This run uses the IHP SG13G2 PDK with a modified .lib file. The gates' delay, capacitance and power values were changed, so the results differ from those of the original IHP SG13G2. The other PDK files (.lef, .gds, wire RC) are unchanged.

## src/rtl/fp_add_sequencer_if.sv

```systemverilog
// fp_add_sequencer_if
// Groups the three handshake paths around fp_add_sequencer: the caller
// request channel (in_*), the operand/result path to fp_addpipe (pipe_*)
// and the result delivery channel (out_*).
//   slave  : the sequencer's view. It receives requests and pipe results.
//            It drives in_ready, the pipe operands and the out_* channel.
//   master : the surroundings' view (caller, fp_addpipe and consumer),
//            with every direction reversed.
// WIDTH and TAG_W must match the parameters of the sequencer bound to it.
interface fp_add_sequencer_if #(
  parameter int WIDTH = 24,
  parameter int TAG_W = 5
);
  logic             in_valid;
  logic             in_ready;
  logic [WIDTH-1:0] in_a;
  logic [WIDTH-1:0] in_b;
  logic [3:0]       in_op;
  logic [TAG_W-1:0] in_tag;

  logic [WIDTH-1:0] pipe_a;
  logic [WIDTH-1:0] pipe_b;
  logic [3:0]       pipe_op;
  logic [WIDTH-1:0] pipe_result;

  logic             out_valid;
  logic             out_ready;
  logic [WIDTH-1:0] out_result;
  logic [TAG_W-1:0] out_tag;
  logic             out_err;

  modport slave (
    input  in_valid, in_a, in_b, in_op, in_tag, pipe_result, out_ready,
    output in_ready, pipe_a, pipe_b, pipe_op, out_valid, out_result, out_tag, out_err
  );

  modport master (
    output in_valid, in_a, in_b, in_op, in_tag, pipe_result, out_ready,
    input  in_ready, pipe_a, pipe_b, pipe_op, out_valid, out_result, out_tag, out_err
  );
endinterface

```

## src/rtl/fp_add_sequencer.sv

```systemverilog
// fp_add_sequencer
// Issues tagged operations into a fixed-latency, non-resettable fp_addpipe.
// It tracks each operation alongside the pipe. It collects the results, in
// issue order, into a circular FIFO.
// A credit counter (in-flight ops plus FIFO entries) throttles issue, so the
// FIFO can never overflow.
// Ports:
//   clk : rising-edge clock
//   rst : asynchronous active-high reset
//   bus : fp_add_sequencer_if.slave, which carries
//         - the caller request channel (in_valid/in_ready/in_a/in_b/in_op/in_tag)
//         - the pipe path (pipe_a/pipe_b/pipe_op out, pipe_result in)
//         - the result channel (out_valid/out_ready/out_result/out_tag/out_err)
// Parameters: WIDTH, TAG_W, LATENCY (pipe latency), DEPTH (FIFO entries).
// DEPTH must be at least LATENCY+2.
module fp_add_sequencer #(
  parameter int WIDTH   = 24,
  parameter int TAG_W   = 5,
  parameter int LATENCY = 3,
  parameter int DEPTH   = 8
) (
  input  logic                clk,
  input  logic                rst,
  fp_add_sequencer_if.slave   bus
);

  localparam int PTR_W = (DEPTH > 1) ? $clog2(DEPTH) : 1;
  localparam int CNT_W = $clog2(DEPTH + 1);
  localparam logic [PTR_W-1:0] LAST_PTR = PTR_W'(DEPTH - 1);
  localparam logic [CNT_W-1:0] FULL_CNT = CNT_W'(DEPTH);

  typedef struct packed {
    logic             valid;
    logic             err;
    logic [TAG_W-1:0] tag;
  } track_t;

  // Stage i holds the op fired i edges ago. The last stage lines up with
  // pipe_result, one cycle before the FIFO write.
  track_t           track_q [LATENCY+1];
  track_t           tail;

  logic [CNT_W-1:0] occ_q, occ_d;
  logic [CNT_W-1:0] cnt_q, cnt_d;
  logic [PTR_W-1:0] wr_ptr_q, wr_ptr_d;
  logic [PTR_W-1:0] rd_ptr_q, rd_ptr_d;

  logic [WIDTH-1:0] mem_result [DEPTH];
  logic [TAG_W-1:0] mem_tag    [DEPTH];
  logic             mem_err    [DEPTH];

  logic fire, push, pop, op_illegal;

  function automatic logic [PTR_W-1:0] ptr_inc(input logic [PTR_W-1:0] p);
    // Explicit wrap so that non-power-of-two depths also behave as a ring.
    return (p == LAST_PTR) ? '0 : p + PTR_W'(1);
  endfunction

  always_comb begin
    case (bus.in_op)
      4'b0000, 4'b0100, 4'b0001, 4'b0010, 4'b1000, 4'b1001: op_illegal = 1'b0;
      default:                                              op_illegal = 1'b1;
    endcase
  end

  // Gating with rst keeps the caller blocked for the whole reset window.
  // This holds even though occ_q is already cleared.
  assign bus.in_ready = ~rst & (occ_q < FULL_CNT);
  assign fire         = bus.in_valid & bus.in_ready;

  // The pipe sees a NOP code and zero operands on idle cycles.
  assign bus.pipe_a  = fire ? bus.in_a  : '0;
  assign bus.pipe_b  = fire ? bus.in_b  : '0;
  assign bus.pipe_op = fire ? bus.in_op : 4'b1111;

  assign tail = track_q[LATENCY];
  assign push = tail.valid;
  assign pop  = bus.out_valid & bus.out_ready;

  assign bus.out_valid  = (cnt_q != '0);
  assign bus.out_result = mem_result[rd_ptr_q];
  assign bus.out_tag    = mem_tag[rd_ptr_q];
  assign bus.out_err    = mem_err[rd_ptr_q];

  always_comb begin
    occ_d    = occ_q;
    cnt_d    = cnt_q;
    wr_ptr_d = wr_ptr_q;
    rd_ptr_d = rd_ptr_q;
    if (fire && !pop)      occ_d = occ_q + CNT_W'(1);
    else if (!fire && pop) occ_d = occ_q - CNT_W'(1);
    if (push && !pop)      cnt_d = cnt_q + CNT_W'(1);
    else if (!push && pop) cnt_d = cnt_q - CNT_W'(1);
    if (push) wr_ptr_d = ptr_inc(wr_ptr_q);
    if (pop)  rd_ptr_d = ptr_inc(rd_ptr_q);
  end

  // Clearing the tracker drops anything still inside fp_addpipe. The pipe
  // itself is not reset, and its stale results are never pushed.
  always_ff @(posedge clk or posedge rst) begin
    if (rst) begin
      for (int i = 0; i <= LATENCY; i++) track_q[i] <= '0;
      occ_q    <= '0;
      cnt_q    <= '0;
      wr_ptr_q <= '0;
      rd_ptr_q <= '0;
    end else begin
      track_q[0] <= '{valid: fire, err: op_illegal, tag: bus.in_tag};
      for (int i = 1; i <= LATENCY; i++) track_q[i] <= track_q[i-1];
      occ_q    <= occ_d;
      cnt_q    <= cnt_d;
      wr_ptr_q <= wr_ptr_d;
      rd_ptr_q <= rd_ptr_d;
    end
  end

  // The storage has no reset. Entries are only visible once written, since
  // out_valid follows cnt_q.
  always_ff @(posedge clk) begin
    if (push) begin
      mem_result[wr_ptr_q] <= tail.err ? '0 : bus.pipe_result;
      mem_tag[wr_ptr_q]    <= tail.tag;
      mem_err[wr_ptr_q]    <= tail.err;
    end
  end

endmodule

```

## src/flat_wrapper.sv

```systemverilog
// flat-port wrapper written by rule: the top's interface ports become plain ports
module fp_add_sequencer_flat 
#(
  parameter int WIDTH   = 24,
  parameter int TAG_W   = 5,
  parameter int LATENCY = 3,
  parameter int DEPTH   = 8
)
  (clk, rst, bus_in_valid, bus_in_a, bus_in_b, bus_in_op, bus_in_tag, bus_pipe_result, bus_out_ready, bus_in_ready, bus_pipe_a, bus_pipe_b, bus_pipe_op, bus_out_valid, bus_out_result, bus_out_tag, bus_out_err);
  fp_add_sequencer_if #(.WIDTH(WIDTH), .TAG_W(TAG_W)) bus_i ();
  input  logic clk;
  input  logic rst;
  input wire logic [$bits(bus_i.in_valid)-1:0] bus_in_valid;
  input wire logic [$bits(bus_i.in_a)-1:0] bus_in_a;
  input wire logic [$bits(bus_i.in_b)-1:0] bus_in_b;
  input wire logic [$bits(bus_i.in_op)-1:0] bus_in_op;
  input wire logic [$bits(bus_i.in_tag)-1:0] bus_in_tag;
  input wire logic [$bits(bus_i.pipe_result)-1:0] bus_pipe_result;
  input wire logic [$bits(bus_i.out_ready)-1:0] bus_out_ready;
  output wire logic [$bits(bus_i.in_ready)-1:0] bus_in_ready;
  output wire logic [$bits(bus_i.pipe_a)-1:0] bus_pipe_a;
  output wire logic [$bits(bus_i.pipe_b)-1:0] bus_pipe_b;
  output wire logic [$bits(bus_i.pipe_op)-1:0] bus_pipe_op;
  output wire logic [$bits(bus_i.out_valid)-1:0] bus_out_valid;
  output wire logic [$bits(bus_i.out_result)-1:0] bus_out_result;
  output wire logic [$bits(bus_i.out_tag)-1:0] bus_out_tag;
  output wire logic [$bits(bus_i.out_err)-1:0] bus_out_err;
  assign bus_i.in_valid = bus_in_valid;
  assign bus_i.in_a = bus_in_a;
  assign bus_i.in_b = bus_in_b;
  assign bus_i.in_op = bus_in_op;
  assign bus_i.in_tag = bus_in_tag;
  assign bus_i.pipe_result = bus_pipe_result;
  assign bus_i.out_ready = bus_out_ready;
  assign bus_in_ready = bus_i.in_ready;
  assign bus_pipe_a = bus_i.pipe_a;
  assign bus_pipe_b = bus_i.pipe_b;
  assign bus_pipe_op = bus_i.pipe_op;
  assign bus_out_valid = bus_i.out_valid;
  assign bus_out_result = bus_i.out_result;
  assign bus_out_tag = bus_i.out_tag;
  assign bus_out_err = bus_i.out_err;
  fp_add_sequencer #(.WIDTH(WIDTH), .TAG_W(TAG_W), .LATENCY(LATENCY), .DEPTH(DEPTH)) u_core (.clk(clk), .rst(rst), .bus(bus_i));
endmodule
```

## config.mk

```make
export PLATFORM = ihp-sg13g2
export DESIGN_NAME = fp_add_sequencer_flat
export DESIGN_NICKNAME = d
export VERILOG_FILES = /design/src/rtl/fp_add_sequencer_if.sv /design/src/rtl/fp_add_sequencer.sv /design/src/flat_wrapper.sv
export SDC_FILE = /design/constraint.sdc
export NUM_CORES = 1
export LEC_CHECK = 0
export BUFFER_PORTS_ARGS = -buffer_cell sg13g2_buf_2
export CAP_MARGIN = 20
export CELL_PAD_IN_SITES_DETAIL_PLACEMENT = 0
export CELL_PAD_IN_SITES_GLOBAL_PLACEMENT = 1
export CORE_MARGIN = 17
export CORE_UTILIZATION = 45
export DETAILED_ROUTE_END_ITERATION = 16
export GPL_ROUTABILITY_DRIVEN = 0
export GPL_TIMING_DRIVEN = 0
export LIB_FILES = /design/modified/sg13g2_stdcell_typ_1p20V_25C.lib
export PLACE_DENSITY_LB_ADDON = 0.1
export REMOVE_ABC_BUFFERS = 1
export SLEW_MARGIN = 20
export SYNTH_ARGS = -nofsm -noshare
export SYNTH_HDL_FRONTEND = slang
export SYNTH_SLANG_ARGS = --single-unit
```

## constraint.sdc

```tcl
create_clock -name clk -period 1.5 [get_ports clk]
set_clock_uncertainty 0.15 [all_clocks]
set_input_delay 0.3 -clock clk [delete_from_list [all_inputs] [get_ports clk]]
set_output_delay 0.3 -clock clk [all_outputs]
set_load 0.01 [all_outputs]
```

## ihp-sg13g2_excerpts/config.mk

```make
# From ihp-sg13g2/config.mk (excerpt)
# A value set with ?= is a default, which the design's own settings replace.
export DONT_USE_CELLS += \
sg13g2_lgcp_1 \
sg13g2_sighold \
sg13g2_slgcp_1 \
sg13g2_dfrbp_2
export CORE_MARGIN ?= 17.5
export PLACE_DENSITY ?= 0.65
export MIN_ROUTING_LAYER    ?= Metal2
export MAX_ROUTING_LAYER    ?= Metal5
```

## ihp-sg13g2_excerpts/tech.lef

```lef
# From ihp-sg13g2/lef/sg13g2_tech.lef (excerpt)
LAYER Metal2
  TYPE ROUTING ;
  DIRECTION VERTICAL ;
  PITCH 0.48 ;
  WIDTH 0.20 ;
END Metal2
LAYER Metal3
  TYPE ROUTING ;
  DIRECTION HORIZONTAL ;
  PITCH 0.42 ;
  WIDTH 0.20 ;
END Metal3
LAYER Metal4
  TYPE ROUTING ;
  DIRECTION VERTICAL ;
  PITCH 0.48 ;
  WIDTH 0.20 ;
END Metal4
LAYER Metal5
  TYPE ROUTING ;
  DIRECTION HORIZONTAL ;
  PITCH 0.42 ;
  WIDTH 0.20 ;
END Metal5
# From ihp-sg13g2/lef/sg13g2_stdcell.lef (excerpt)
SITE CoreSite
  CLASS CORE ;
  SIZE 0.48 BY 3.78 ;
END CoreSite
```

## ihp-sg13g2_excerpts/setRC.tcl

```tcl
# From ihp-sg13g2/setRC.tcl (excerpt)
# kohm/um and pF/um, for estimates until the routed wires are extracted.
set_layer_rc -layer Metal2 -resistance 2.53519E-03 -capacitance 1.69121E-04
set_layer_rc -layer Metal3 -resistance 1.54329E-03 -capacitance 1.82832E-04
set_layer_rc -layer Metal4 -resistance 6.31424E-04 -capacitance 1.66454E-04
set_layer_rc -layer Metal5 -resistance 6.84051E-04 -capacitance 8.57431E-05
set_wire_rc -signal -resistance 2.07259E-03 -capacitance 1.73072E-04
set_wire_rc -clock -resistance 2.48603E-03 -capacitance 1.44812E-04
```

## ihp-sg13g2_excerpts/modified/cells.lib

```liberty
/* Modified .lib (not the original IHP SG13G2 values) */
/* An excerpt, not the whole library; the values are the modified ones that the flow read. Cells:
   for some kinds of gate, the type with the most instances after synthesis (run 1). It also covers
   part of the worst setup path after synthesis (run 1). Delay tables are given for some arcs of
   that path, cut to the rows and columns near its slews and loads. Further tables are examples,
   with their first few index points only. Everything else is left out. */
/* /design/modified/sg13g2_stdcell_typ_1p20V_25C.lib (modified) */
library (sg13g2_stdcell_typ_1p20V_25C) {
  delay_model : table_lookup;
  capacitive_load_unit (1,pf);
  leakage_power_unit : "1pW";
  time_unit : "1ns";
  voltage_unit : "1V";
  nom_voltage : 1.2;
  power_lut_template (POWER_7x7ds1) {
    variable_1 : input_transition_time;
    variable_2 : total_output_net_capacitance;
  }
  lu_table_template (TIMING_DELAY_7x7ds1) {
    variable_1 : input_net_transition;
    variable_2 : total_output_net_capacitance;
  }
  power_lut_template (passive_POWER_7x1ds1) {
    variable_1 : input_transition_time;
  }
  cell (sg13g2_a21oi_1) {
    area : 9.072;
    cell_leakage_power : 147.675;
    pin (Y) {
      direction : "output";
      function : "!((A1*A2)+B1)";
      max_capacitance : 0.3;
      timing () {
        related_pin : "A1";
        timing_sense : negative_unate;
        timing_type : combinational;
        cell_rise (TIMING_DELAY_7x7ds1) {
          index_1 ("0.0186, 0.0966");
          index_2 ("0.001, 0.0234");
          values ( \
            "0.0286152, 0.109009", \
            "0.0443152, 0.128809" \
          );
        }
      }
    }
    pin (A1) {
      direction : "input";
      capacitance : 0.00313448;
    }
    pin (A2) {
      direction : "input";
      capacitance : 0.00317147;
    }
    pin (B1) {
      direction : "input";
      capacitance : 0.00299342;
    }
  }
  cell (sg13g2_and2_1) {
    area : 9.072;
    cell_leakage_power : 242.194;
    pin (X) {
      direction : "output";
      function : "(A*B)";
      max_capacitance : 0.3;
      timing () {
        related_pin : "B";
        timing_sense : positive_unate;
        timing_type : combinational;
        cell_rise (TIMING_DELAY_7x7ds1) {
          index_1 ("0.0186, 0.0966");
          index_2 ("0.001, 0.0234");
          values ( \
            "0.0531483, 0.10478", \
            "0.0763365, 0.128561" \
          );
        }
      }
    }
    pin (A) {
      direction : "input";
      capacitance : 0.0031782;
    }
    pin (B) {
      direction : "input";
      capacitance : 0.00317015;
    }
  }
  cell (sg13g2_buf_4) {
    area : 14.5152;
    pin (X) {
      direction : "output";
      function : "A";
      max_capacitance : 1.2;
      timing () {
        related_pin : "A";
        timing_sense : positive_unate;
        timing_type : combinational;
        cell_rise (TIMING_DELAY_7x7ds1) {
          index_1 ("0.0186, 0.0966");
          index_2 ("0.001, 0.0936, 0.156");
          values ( \
            "0.0503125, 0.103995, 0.135251", \
            "0.079919, 0.134441, 0.165534" \
          );
        }
      }
    }
    pin (A) {
      direction : "input";
      capacitance : 0.00462769;
    }
  }
  cell (sg13g2_buf_8) {
    area : 23.5872;
    cell_leakage_power : 623.421;
    pin (X) {
      direction : "output";
      function : "A";
      max_capacitance : 2.4;
    }
    pin (A) {
      direction : "input";
      capacitance : 0.0107072;
    }
  }
  cell (sg13g2_dfrbpq_1) {
    area : 48.9888;
    cell_leakage_power : 566.673;
    pin (Q) {
      direction : "output";
      function : "IQ";
      max_capacitance : 0.3;
      timing () {
        related_pin : "CLK";
        timing_sense : non_unate;
        timing_type : rising_edge;
        cell_rise (TIMING_DELAY_7x7ds1) {
          index_1 ("0.0186, 0.0966, 0.174");
          index_2 ("0.001, 0.0234, 0.039");
          values ( \
            "0.146933, 0.208263, 0.24898", \
            "0.18225, 0.24412, 0.284946", \
            "0.206379, 0.268135, 0.308951" \
          );
        }
      }
    }
    pin (CLK) {
      direction : "input";
      capacitance : 0.0034344;
      internal_power () {
        rise_power (passive_POWER_7x1ds1) {
          index_1 ("0.0186, 0.0966, 0.174");
          values ( \
            "0.0162388, 0.0156709, 0.0157097" \
          );
        }
      }
    }
    pin (D) {
      direction : "input";
      capacitance : 0.00176033;
    }
    pin (RESET_B) {
      direction : "input";
      capacitance : 0.00630746;
    }
    ff (IQ,IQN) {
      clear : "RESET_B'";
      clocked_on : "CLK";
      next_state : "D";
    }
  }
  cell (sg13g2_inv_1) {
    area : 5.4432;
    cell_leakage_power : 88.8345;
    pin (Y) {
      direction : "output";
      function : "!(A)";
      max_capacitance : 0.3;
      timing () {
        related_pin : "A";
        timing_sense : negative_unate;
        timing_type : combinational;
        cell_rise (TIMING_DELAY_7x7ds1) {
          index_1 ("0.0186, 0.0966");
          index_2 ("0.001, 0.0234, 0.039");
          values ( \
            "0.0203591, 0.0840479, 0.126856", \
            "0.0394351, 0.126105, 0.170619" \
          );
        }
      }
    }
    pin (A) {
      direction : "input";
      capacitance : 0.00283878;
    }
  }
  cell (sg13g2_mux2_1) {
    area : 18.144;
    cell_leakage_power : 288.217;
    pin (X) {
      direction : "output";
      function : "(!S*A0)+(S*A1)";
      max_capacitance : 0.3;
      timing () {
        related_pin : "A0";
        timing_sense : positive_unate;
        timing_type : combinational;
        cell_rise (TIMING_DELAY_7x7ds1) {
          index_1 ("0.0186, 0.0966");
          index_2 ("0.001, 0.0234");
          values ( \
            "0.0692086, 0.131073", \
            "0.100319, 0.162475" \
          );
        }
      }
      internal_power () {
        related_pin : "S";
        rise_power (POWER_7x7ds1) {
          index_1 ("0.0186, 0.0966, 0.174");
          index_2 ("0.001, 0.0234");
          values ( \
            "0.0137059, 0.0142806", \
            "0.013568, 0.0141136", \
            "0.0135209, 0.0139595" \
          );
        }
      }
    }
    pin (A0) {
      direction : "input";
      capacitance : 0.00286397;
    }
    pin (A1) {
      direction : "input";
      capacitance : 0.00297115;
    }
    pin (S) {
      direction : "input";
      capacitance : 0.00520182;
    }
  }
  cell (sg13g2_nand2_1) {
    area : 7.2576;
    cell_leakage_power : 110.494;
    pin (Y) {
      direction : "output";
      function : "!(A*B)";
      max_capacitance : 0.3;
      timing () {
        related_pin : "A";
        timing_sense : negative_unate;
        timing_type : combinational;
        cell_rise (TIMING_DELAY_7x7ds1) {
          index_1 ("0.0186, 0.0966");
          index_2 ("0.001, 0.0234, 0.039");
          values ( \
            "0.0179472, 0.0686196, 0.102776", \
            "0.0345274, 0.102315, 0.13769" \
          );
        }
      }
    }
    pin (A) {
      direction : "input";
      capacitance : 0.00354969;
    }
    pin (B) {
      direction : "input";
      capacitance : 0.00366309;
    }
  }
  cell (sg13g2_nor2_2) {
    area : 10.8864;
    pin (Y) {
      direction : "output";
      function : "!(A+B)";
      max_capacitance : 0.3;
      timing () {
        related_pin : "B";
        timing_sense : negative_unate;
        timing_type : combinational;
        cell_rise (TIMING_DELAY_7x7ds1) {
          index_1 ("0.0186, 0.0966");
          index_2 ("0.0234, 0.039");
          values ( \
            "0.0536313, 0.0782865", \
            "0.0719507, 0.0971595" \
          );
        }
      }
    }
    pin (A) {
      direction : "input";
      capacitance : 0.00586135;
    }
    pin (B) {
      direction : "input";
      capacitance : 0.00566036;
    }
  }
  cell (sg13g2_nor2b_1) {
    area : 9.072;
    cell_leakage_power : 152.402;
    pin (Y) {
      direction : "output";
      function : "!(A+!B_N)";
      max_capacitance : 0.3;
    }
    pin (A) {
      direction : "input";
      capacitance : 0.00295271;
    }
    pin (B_N) {
      direction : "input";
      capacitance : 0.00228859;
    }
  }
  cell (sg13g2_o21ai_1) {
    area : 9.072;
    cell_leakage_power : 131.706;
    pin (Y) {
      direction : "output";
      function : "!((A1+A2)*B1)";
      max_capacitance : 0.3;
      timing () {
        related_pin : "A1";
        timing_sense : negative_unate;
        timing_type : combinational;
        cell_rise (TIMING_DELAY_7x7ds1) {
          index_1 ("0.0186, 0.0966");
          index_2 ("0.001, 0.0234");
          values ( \
            "0.0367628, 0.122995", \
            "0.0524416, 0.140818" \
          );
        }
      }
      internal_power () {
        related_pin : "B1";
        rise_power (POWER_7x7ds1) {
          index_1 ("0.0186, 0.0966");
          index_2 ("0.001, 0.0234");
          values ( \
            "0.00184697, 0.00240706", \
            "0.00167971, 0.00214965" \
          );
        }
      }
    }
    pin (A1) {
      direction : "input";
      capacitance : 0.00350641;
    }
    pin (A2) {
      direction : "input";
      capacitance : 0.00347422;
    }
    pin (B1) {
      direction : "input";
      capacitance : 0.00333802;
    }
  }
  cell (sg13g2_or4_1) {
    area : 14.5152;
    cell_leakage_power : 121.627;
    pin (X) {
      direction : "output";
      function : "(A+B+C+D)";
      max_capacitance : 0.3;
      timing () {
        related_pin : "A";
        timing_sense : positive_unate;
        timing_type : combinational;
        cell_rise (TIMING_DELAY_7x7ds1) {
          index_1 ("0.0186, 0.0966");
          index_2 ("0.001, 0.0234");
          values ( \
            "0.041881, 0.0850584", \
            "0.0685906, 0.111673" \
          );
        }
      }
    }
    pin (A) {
      direction : "input";
      capacitance : 0.00323481;
    }
    pin (B) {
      direction : "input";
      capacitance : 0.00312144;
    }
    pin (C) {
      direction : "input";
      capacitance : 0.00308049;
    }
    pin (D) {
      direction : "input";
      capacitance : 0.00297786;
    }
  }
  cell (sg13g2_tiehi) {
    area : 7.2576;
    cell_leakage_power : 95.8091;
    pin (L_HI) {
      direction : "output";
      function : "1";
    }
  }
  cell (sg13g2_xnor2_1) {
    area : 14.5152;
    cell_leakage_power : 220.087;
    pin (Y) {
      direction : "output";
      function : "!(A^B)";
      max_capacitance : 0.3;
      timing () {
        related_pin : "A";
        timing_sense : non_unate;
        timing_type : combinational;
        cell_rise (TIMING_DELAY_7x7ds1) {
          index_1 ("0.0186, 0.0966");
          index_2 ("0.001, 0.0234, 0.039");
          values ( \
            "0.0397092, 0.136083, 0.201733", \
            "0.0598146, 0.159566, 0.225482" \
          );
        }
      }
    }
    pin (A) {
      direction : "input";
      capacitance : 0.00640884;
    }
    pin (B) {
      direction : "input";
      capacitance : 0.00580067;
    }
  }
}
```

# results with the modified .lib
Cells and area after synthesis (run 1), for the excerpt's cell types
{"cell": "dfrbpq_1", "count": 282, "total_area_um2": 13814.8}
{"cell": "mux2_1", "count": 201, "total_area_um2": 3646.9}
{"cell": "nand2_1", "count": 77, "total_area_um2": 558.8}
{"cell": "o21ai_1", "count": 74, "total_area_um2": 671.3}
{"cell": "and2_1", "count": 50, "total_area_um2": 453.6}
{"cell": "buf_8", "count": 26, "total_area_um2": 613.3}
{"cell": "nor2b_1", "count": 26, "total_area_um2": 235.9}
{"cell": "buf_4", "count": 19, "total_area_um2": 275.8}
{"cell": "xnor2_1", "count": 12, "total_area_um2": 174.2}
{"cell": "nor2_2", "count": 6, "total_area_um2": 65.3}
{"cell": "a21oi_1", "count": 5, "total_area_um2": 45.4}
{"cell": "inv_1", "count": 5, "total_area_um2": 27.2}
{"cell": "or4_1", "count": 1, "total_area_um2": 14.5}
{"cell": "tiehi", "count": 1, "total_area_um2": 7.3}
{"cell": "other types (19)", "count": 143, "total_area_um2": 3108.0}
{"cell": "all cells", "count": 928, "total_area_um2": 23712.4}

Slew, load and delay along the worst setup path after synthesis (run 1)
No wires, ideal clock.
{"block": "synth_path_start", "path_type": "input port to output port", "input_arrival_ns": 0.3000}
{"cell": "nor2_2", "arc": "B to Y", "edges": "fall to rise", "input_slew_ns": 0.0000, "load_pF": 0.0264, "arc_delay_ns": 0.0540}
{"cell": "and2_1", "arc": "B to X", "edges": "rise to rise", "input_slew_ns": 0.0685, "load_pF": 0.0106, "arc_delay_ns": 0.0904}
{"cell": "buf_4", "arc": "A to X", "edges": "rise to rise", "input_slew_ns": 0.0426, "load_pF": 0.0405, "arc_delay_ns": 0.0824}
{"cell": "buf_4", "arc": "A to X", "edges": "rise to rise", "input_slew_ns": 0.0406, "load_pF": 0.0333, "arc_delay_ns": 0.0775}
{"cell": "and2_1", "arc": "B to X", "edges": "rise to rise", "input_slew_ns": 0.0359, "load_pF": 0.0100, "arc_delay_ns": 0.0791}
{"block": "synth_path_end", "t_arrival_ns": 0.6834, "required_ns": 1.0500, "path_slack_ns": 0.3666}

# results with the modified .lib
==> metrics.txt, run 1 <==
status finished clean; Fin Setup TNS 0 ps; PnR Total Power 31.96 mW; Slew @ Worst Pin 268.2 ps; Inst Count DP between 1000 and 1500; row count 60; num tapcells 0; total gr overflow 0; library cell with the largest summed area after synthesis dfrbpq_1; FF+latch count, synth 282; R2R Setup Slk around 120 ps; clk sinks around 280; DRT iter0 DRCs about 330; DP HPWL 32940 microns; TritonCTS clock tree built; remaining antenna violation count 0; max-fanout violation count 0; H-tree depth 3; share of layout cells above drive strength 1 18.42%; Die Ht 263.6 microns; Final Hold Violating Endpoints 0; critical path capture point type primary output; Ys Warns 1; I/O Pins roughly 170; MaxCap Viol Count 0; PortBufs between 150 and 200; CTS buffer count between 40 and 50; RSZ-0062 raised after global routing true; Fmax achieved approximately 690 MHz; core area ~52000 sq um; Final WS setup about 60 ps; reg2reg start u_core.push$_DFF_PP0_; Worst-path clk slew 20 ps; DRC 0; area grow syn2layout 22.79%; die width around 260 microns; Design Area, Final about 29000 sq um; Worst Hold Endpoint u_core.track_q[20]$_DFF_PP0_; Starting Density between 40% and 50%; initial antenna violation count 0; CP required ~1100 ps; CTS max path bufs 3; Layout Nets roughly 1500; worst-skew pair later-pin latency around 220 ps; Peak supply drop 0.009760 V; n_diodes 0; non-filler cells in the finished layout ~1400; Final Util between 50% and 60%; Data arrival, critical path between 900 and 1000 ps; Setup WS pre-CTS -396.5 ps; R2R Path End u_core.mem_result[5][4]$_DFFE_PP_; top-count cell post-synth dfrbpq_1; Root Driver buf_8; Total Wirelength about 45000 microns; share of the synthesized area in the top cell type 58.26%; Final Max Slew Viols 0; Static Leak 2500 nW; CP Launch Type flop; Yosys cell types 33; vias a little under 8000; Main synth FF type dfrbpq_1; Netlist Area Pre-Place 23710 sq um; most frequent cells after synthesis dfrbpq_1, mux2_1, nand2_1; drt via density 5.563; largest net degree at the start of global routing 9; Slew HR between 80% and 90%; DRT Pass-1 Iters 4; vias in the first global route 8755; die area ~69000 sq um; worst r2r path cells 7; first-pass GRT wire length 66020 microns; final setup fails 0; Setup CP Type reg -> out; Hold Crit Class reg -> reg; fin crit share between 90% and 100%; dpl cell area approximately 27000 sq um; hold_sp u_core.track_q[27]$_DFF_PP0_; Synth Area per Inst between 20 and 30 sq um; Final min period 1440 ps; peak fanout along the critical path 8; Seq/Total Area, Yosys about three fifths; hold depth 0; final hold slack 27.35 ps; Pwr per Cell Area 1098 nW/um^2; GRT Util Overall between 8 and 9%; Gate Count Post-Synth about 930; Area contributors post-synth dfrbpq_1, mux2_1, mux4_1; Avg WL per Cell about 31 microns
[worst max-delay path: stages (launching register included)]
cell,delay [ps]
dfrbpq_2,200
buf_8,80
buf_16,60
buf_16,60
mux4_1,190
mux2_1,110
buf_2,70
[logic make-up (layout without fill, tap and decap cells)]
logic type | after synthesis | after routing | share of synthesized area (%)
flip-flops | 282 | 282 | 58.26
multiplexers | 261 | 261 | 25.02
AND/OR/NAND/NOR | 212 | 212 | 7.759
AO/OA/AOI/OAI | 81 | 81 | 3.122
buffers and inverters | 77 | 332 | 4.951
XOR/XNOR | 14 | 14 | 0.8570
other | 1 | 240 | 0.03061
[registers in the layout (all words and copies together), names as in the netlist]
register,flops
u_core.mem_result,192
u_core.mem_tag,40
u_core.track_q,21
u_core.mem_err,8
u_core.tail,6
u_core.cnt_q,4
u_core.occ_q,4
u_core.rd_ptr_q,3
u_core.wr_ptr_q,3
u_core.push,1
[power by group]
group	switching [mW]	internal (mW)	total [mW]
Sequential	0.514	17.2	17.7
Clock	2.59	4.59	7.18
Combinational	2.38	4.73	7.11
[what timing repair did]
action	CTS	global route
endpoints found under the setup margin	76	71
cloned	0	0
hold endpoints to repair	5	0
hold buffers	5	0
pin swaps	0	1
setup buffers	0	5
gates resized for setup	57	16
[placed cells by master (no fill, tap or decap), drive strengths merged, types with 2 or more instances in the layout]
cell | synthesis | routed
o21ai | 74 | 74
nor2b | 26 | 26
nor3 | 3 | 3
and2 | 50 | 50
mux2 | 201 | 201
dfrbpq | 282 | 282
nand3 | 3 | 3
tiehi | 1 | 240
nand2b | 33 | 33
mux4 | 60 | 60
inv | 5 | 5
dlygate4sd3 | 0 | 5
xor2 | 2 | 2
nand2 | 78 | 78
nand4 | 4 | 4
nor2 | 9 | 9
xnor2 | 12 | 12
buf | 72 | 322
a21oi | 5 | 5
[worst max-delay path by stage]
stage / from / endpoint
after floorplan: u_core.rd_ptr_q[0]$_DFFE_PP0P_ / bus_out_err
after global placement: u_core.rd_ptr_q[0]$_DFFE_PP0P_ / bus_out_tag[0]
after detailed placement: u_core.rd_ptr_q[0]$_DFFE_PP0P_ / bus_out_result[4]
after CTS: u_core.rd_ptr_q[0]$_DFFE_PP0P_ / bus_out_tag[1]
after global routing: u_core.rd_ptr_q[0]$_DFFE_PP0P_ / bus_out_result[4]
final: u_core.rd_ptr_q[0]$_DFFE_PP0P_ / bus_out_result[4]
[layout make-up]
type | instances | area, sq um
Clock buffer | 50 | 2072
Fill cell | 2614 | 22810
Inverter | 5 | 27.22
Multi-Input combinational cell | 568 | 8718
Sequential cell | 282 | 13820
Tie cell | 240 | 1742
Timing Repair Buffer | 277 | 2736
[per-layer routing]
layer | track usage (%) | wire length [microns]
Metal2 | 19.58 | 23040
Metal3 | 14.58 | 21280
Metal4 | 0 | 284
Metal5 | 0 | 7
(Power assumes the default switching activity.)
==> run 2: changes to the inputs <==
BUFFER_PORTS_ARGS = default   (was -buffer_cell sg13g2_buf_2)
DONT_BUFFER_PORTS = 1   (was default)
# results with the modified .lib
==> metrics.txt, run 2 (synthesis gave the netlist of run 1 again) <==
status finished clean; DRT iter0 DRCs 295 (-9.2%); critical path capture point type primary output; I/O Pins 169 (unchanged); remaining antenna violation count 0 (unchanged); Slew HR 89.31% (about the same); max reg flops 192 (unchanged); Data arrival, critical path 970 ps (-20 ps); Peak supply drop 0.01595 V (+63%); Top reg by flops u_core.mem_result; Pwr per Cell Area 1136 nW/um^2 (+3.5%); Inst Count DP 1199 (-12%); die area 69460 sq um (unchanged); area grow syn2layout 16.43%; n_diodes 0 (unchanged); Slew @ Worst Pin 268.1 ps (-0.1309 ps); final setup fails 0 (unchanged); CTS buffer count 45 (unchanged); Setup WS pre-CTS -365.1 ps (+31.40 ps); RSZ-0062 raised after global routing true; Final Util 53.17% (-2.9 points); Setup CP Type reg -> out; MaxCap Viol Count 0 (unchanged); Layout Nets 1340 (-11%); most frequent cells in the layout dfrbpq_1, tiehi, mux2_1; Worst-path clk slew 20 ps (about the same); Fin Setup TNS 0 ps (unchanged); row count 60 (unchanged); first-pass GRT wire length 63850 microns (-3.3%); multi-input logic area 8729 sq um (+0.13%); non-filler cells in the finished layout 1258 (-12%); TritonCTS clock tree built; GRT Util Overall 8.176% (-0.25 points); DRC 0 (unchanged); initial antenna violation count 0 (unchanged); CP Launch Type flop; max-fanout violation count 0 (unchanged); CP required 1050 ps (about the same); H-tree depth 3 (unchanged); clk sinks 282 (unchanged); Final Hold Violating Endpoints 0 (unchanged); Starting Density 45.66% (unchanged); largest net degree at the start of global routing 9 (unchanged); CTS max path bufs 3 (unchanged); DP HPWL 31860 microns (-3.3%); worst-skew pair later-pin latency 220 ps (about the same); Final WS setup 77.38 ps (+17.82 ps); drt via density 5.963 (+7.2%); Hold Crit Class reg -> reg; PnR Total Power 31.37 mW (-1.8%); Largest regs u_core.mem_result x192, u_core.mem_tag x40, u_core.track_q x21; Root Driver buf_8; vias 7501 (-5.2%); vias in the first global route 8303 (-5.2%); total gr overflow 0 (unchanged); Static Leak 2650 nW (+6.0%); commonest non-fill, non-tap cell in the layout dfrbpq_1; share of layout cells above drive strength 1 7.870% (-11 points); Final min period 1423 ps (-17.82 ps); Avg WL per Cell 34.40 microns (+9.6%); storage element area 13820 sq um (about the same); Fmax achieved 702.9 MHz (+1.3%); core area 51930 sq um (unchanged); PortBufs 0 (-100%); DRT Pass-1 Iters 4 (unchanged); peak fanout along the critical path 8 (unchanged); Total Wirelength 43270 microns (-3.0%); Die Ht 263.6 microns (unchanged); number of fill cells in the layout 2675 (+2.3%); Final Max Slew Viols 0 (unchanged); die width 263.6 microns (unchanged); num tapcells 0 (unchanged); fin crit share 94.84% (-1.2 points)
==> run 2: cell count changes in the layout (fill, tap and decap cells not counted), sizes merged <==
cell,previous run,this run
buf,322,157
dlygate4sd3,5,6
==> run 2: report_power, final <==
part           total, mW  internal (mW)  switching, mW
clock network       7.22           4.59           2.62
registers           17.6           17.2          0.493
logic               6.50           4.27           2.23
total               31.4           26.0           5.34
==> run 2: worst max-delay path: stages (launching register included) <==
cell and delay [ps]:
dfrbpq_2 200, buf_8 70, buf_16 60, buf_8 70, mux4_1 210, mux2_2 140
==> run 2: final timing paths <==
kind,start,end,slack (ps),cells past startpoint
worst min register to register,u_core.track_q[11]$_DFF_PP0_,u_core.tail[4]$_DFF_PP0_,30,0
worst max register to register,u_core.push$_DFF_PP0_,u_core.mem_result[2][14]$_DFFE_PP_,150,6
worst max-delay path,u_core.rd_ptr_q[0]$_DFFE_PP0P_,bus_out_result[6],80,5
worst min-delay path,u_core.track_q[11]$_DFF_PP0_,u_core.tail[4]$_DFF_PP0_,30,0
min in group asynchronous,rst,u_core.tail[4]$_DFF_PP0_,280,3
max in group asynchronous,rst,u_core.track_q[19]$_DFF_PP0_,650,4
==> run 2: per-stage QoR <==
step                hold slack, ps  cell area [sq um]
floorplan                    23.34              24300
CTS                          3.499              27480
global placement             24.05              24300
global route                 4.542              27610
detailed placement           23.92              25060
finish                       26.08              27610
==> run 2: cell type report <==
| cell class | instances | share of cell area, % |
|---|---|---|
| clock buffer | 50 | 7.505 |
| timing repair buffer | 113 | 4.403 |
| multi-input combinational | 568 | 31.62 |
| sequential | 282 | 50.07 |
| tie | 240 | 6.309 |
| inverter | 5 | 0.09858 |
==> run 2: repair_timing <==
action	4_1_cts	5_1_grt
endpoints found under the hold margin	6	0
pin swaps	2	2
endpoints found under the setup margin	57	42
gates resized for setup	60	16
hold buffers	6	0
setup buffers	1	3
==> run 2: per-layer routing <==
metal   wire [microns]  GRT usage [%]
Metal2           22570          19.43
Metal4             406              0
Metal3           20290          13.80
Metal5               0              0
==> run 3: changes to the inputs <==
PLACE_DENSITY = 0.86   (was default)
PLACE_DENSITY_LB_ADDON = default   (was 0.1)
# results with the modified .lib
==> metrics.txt, run 3 (synthesis gave the netlist of run 1 again) <==
status finished clean; row count 60 (unchanged); most frequent cells in the layout dfrbpq_1, tiehi, mux2_1; total gr overflow 0 (unchanged); Pwr per Cell Area 1140 nW/um^2 (+0.30%); DRT iter0 DRCs 312 (+5.8%); Total Wirelength 44920 microns (+3.8%); Die Ht 263.6 microns (unchanged); Data arrival, critical path 990 ps (+20 ps); Starting Density 45.66% (unchanged); die area 69460 sq um (unchanged); DRT Pass-1 Iters 4 (unchanged); DP HPWL 33510 microns (+5.2%); Fmax achieved 696.4 MHz (-0.93%); Setup WS pre-CTS -589.7 ps (-224.6 ps); I/O Pins 169 (unchanged); H-tree depth 3 (unchanged); remaining antenna violation count 0 (unchanged); initial antenna violation count 0 (unchanged); CP required 1050 ps (about the same); fin crit share 95.73% (+0.89 points); Setup CP Type reg -> out; CTS max path bufs 3 (unchanged); Final min period 1436 ps (+13.38 ps); Slew HR 89.66% (+0.36 points); Root Driver buf_8; Top reg by flops u_core.mem_result; vias 7649 (+2.0%); final setup fails 0 (unchanged); Hold Crit Class reg -> reg; DRC 0 (unchanged); first-pass GRT wire length 65790 microns (+3.0%); commonest non-fill, non-tap cell in the layout dfrbpq_1; core area 51930 sq um (unchanged); PortBufs 0 (unchanged); CTS buffer count 45 (unchanged); Inst Count DP 1199 (unchanged); num tapcells 0 (unchanged); max reg flops 192 (unchanged); die width 263.6 microns (unchanged); Fin Setup TNS 0 ps (unchanged); vias in the first global route 8406 (+1.2%); Worst-path clk slew 20 ps (about the same); share of layout cells above drive strength 1 8.968% (+1.1 points); largest net degree at the start of global routing 9 (unchanged); critical path capture point type primary output; Final Max Slew Viols 0 (unchanged); area grow syn2layout 16.90%; worst-skew pair later-pin latency 220 ps (about the same); GRT Util Overall 8.436% (+0.26 points); Avg WL per Cell 35.65 microns (+3.7%); n_diodes 0 (unchanged); Layout Nets 1342 (+0.15%); CP Launch Type flop; Final Hold Violating Endpoints 0 (unchanged); peak fanout along the critical path 8 (unchanged); Static Leak 2662 nW (+0.47%); Peak supply drop 0.02193 V (+38%); Largest regs u_core.mem_result x192, u_core.mem_tag x40, u_core.track_q x21; non-filler cells in the finished layout 1260 (+0.16%); TritonCTS clock tree built; Slew @ Worst Pin 259.2 ps (-8.909 ps); Final WS setup 64.00 ps (-13.38 ps); clk sinks 282 (unchanged); max-fanout violation count 0 (unchanged); drt via density 6.071 (+1.8%); MaxCap Viol Count 0 (unchanged)
run 3: cell count changes in the layout (fill, tap and decap cells not counted), sizes merged:
cell         before  now
dlygate4sd3       6    7
buf             157  158
run 3: final timing paths:
path                                                 from                                 end  slack [ps]  cells after the start
max                        u_core.rd_ptr_q[1]$_DFFE_PP0P_                  bus_out_result[20]          60                      5
min                          u_core.track_q[13]$_DFF_PP0_               u_core.push$_DFF_PP0_          30                      0
max reg2reg                         u_core.push$_DFF_PP0_  u_core.mem_result[2][20]$_DFFE_PP_          80                      7
min in group asynchronous                             rst            u_core.tail[4]$_DFF_PP0_         220                      2
min reg2reg                  u_core.track_q[13]$_DFF_PP0_               u_core.push$_DFF_PP0_          30                      0
max in group asynchronous                             rst        u_core.track_q[26]$_DFF_PP0_         460                      5
run 3: timing repair:
action / in CTS / in global routing
endpoints found under the setup margin: 58 / 54
resized for setup: 68 / 19
hold buffers: 7 / 0
endpoints found under the hold margin: 6 / 0
pin swaps: 1 / 1
setup buffers: 0 / 5
gates cloned: 0 / 0
run 3: final cells by class:
type	count	area, sq um
multi-input cells	568	8744
clock buffers	50	2072
repair buffers	115	1315
fillers	2591	24210
inverters	5	27.22
flip-flops and latches	282	13820
tie cells	240	1742
run 3: critical path: stages, from the launching register on:
cell and delay (ps):
dfrbpq_2 200, buf_4 100, buf_4 110, buf_8 80, mux4_1 120, mux2_2 150
run 3: layer usage:
layer   routed length [microns]  global-route usage, %  share of wire [%]
Metal3                    20920                  14.27                 47
Metal5                       14                      0              0.031
Metal4                     1097                 0.1055                2.4
Metal2                    22900                  19.92                 51
run 3: power breakdown:
group / internal, mW / total (mW) / switching [mW]
Clock: 4.59 / 7.19 / 2.59
Combinational: 4.39 / 6.75 / 2.36
Sequential: 17.2 / 17.7 / 0.502
run 3: metrics by stage:
stage               power (mW)  util (%)  hold WS, ps  area (sq um)
finish                   31.60     53.38        26.79         27720
detailed placement       23.95     48.25        23.92         25060
floorplan                23.16         -        23.34         24300
global route             32.37     53.38        12.98         27720
CTS                      31.53     53.05        14.55         27550
global placement         23.53     46.80        24.46         24300
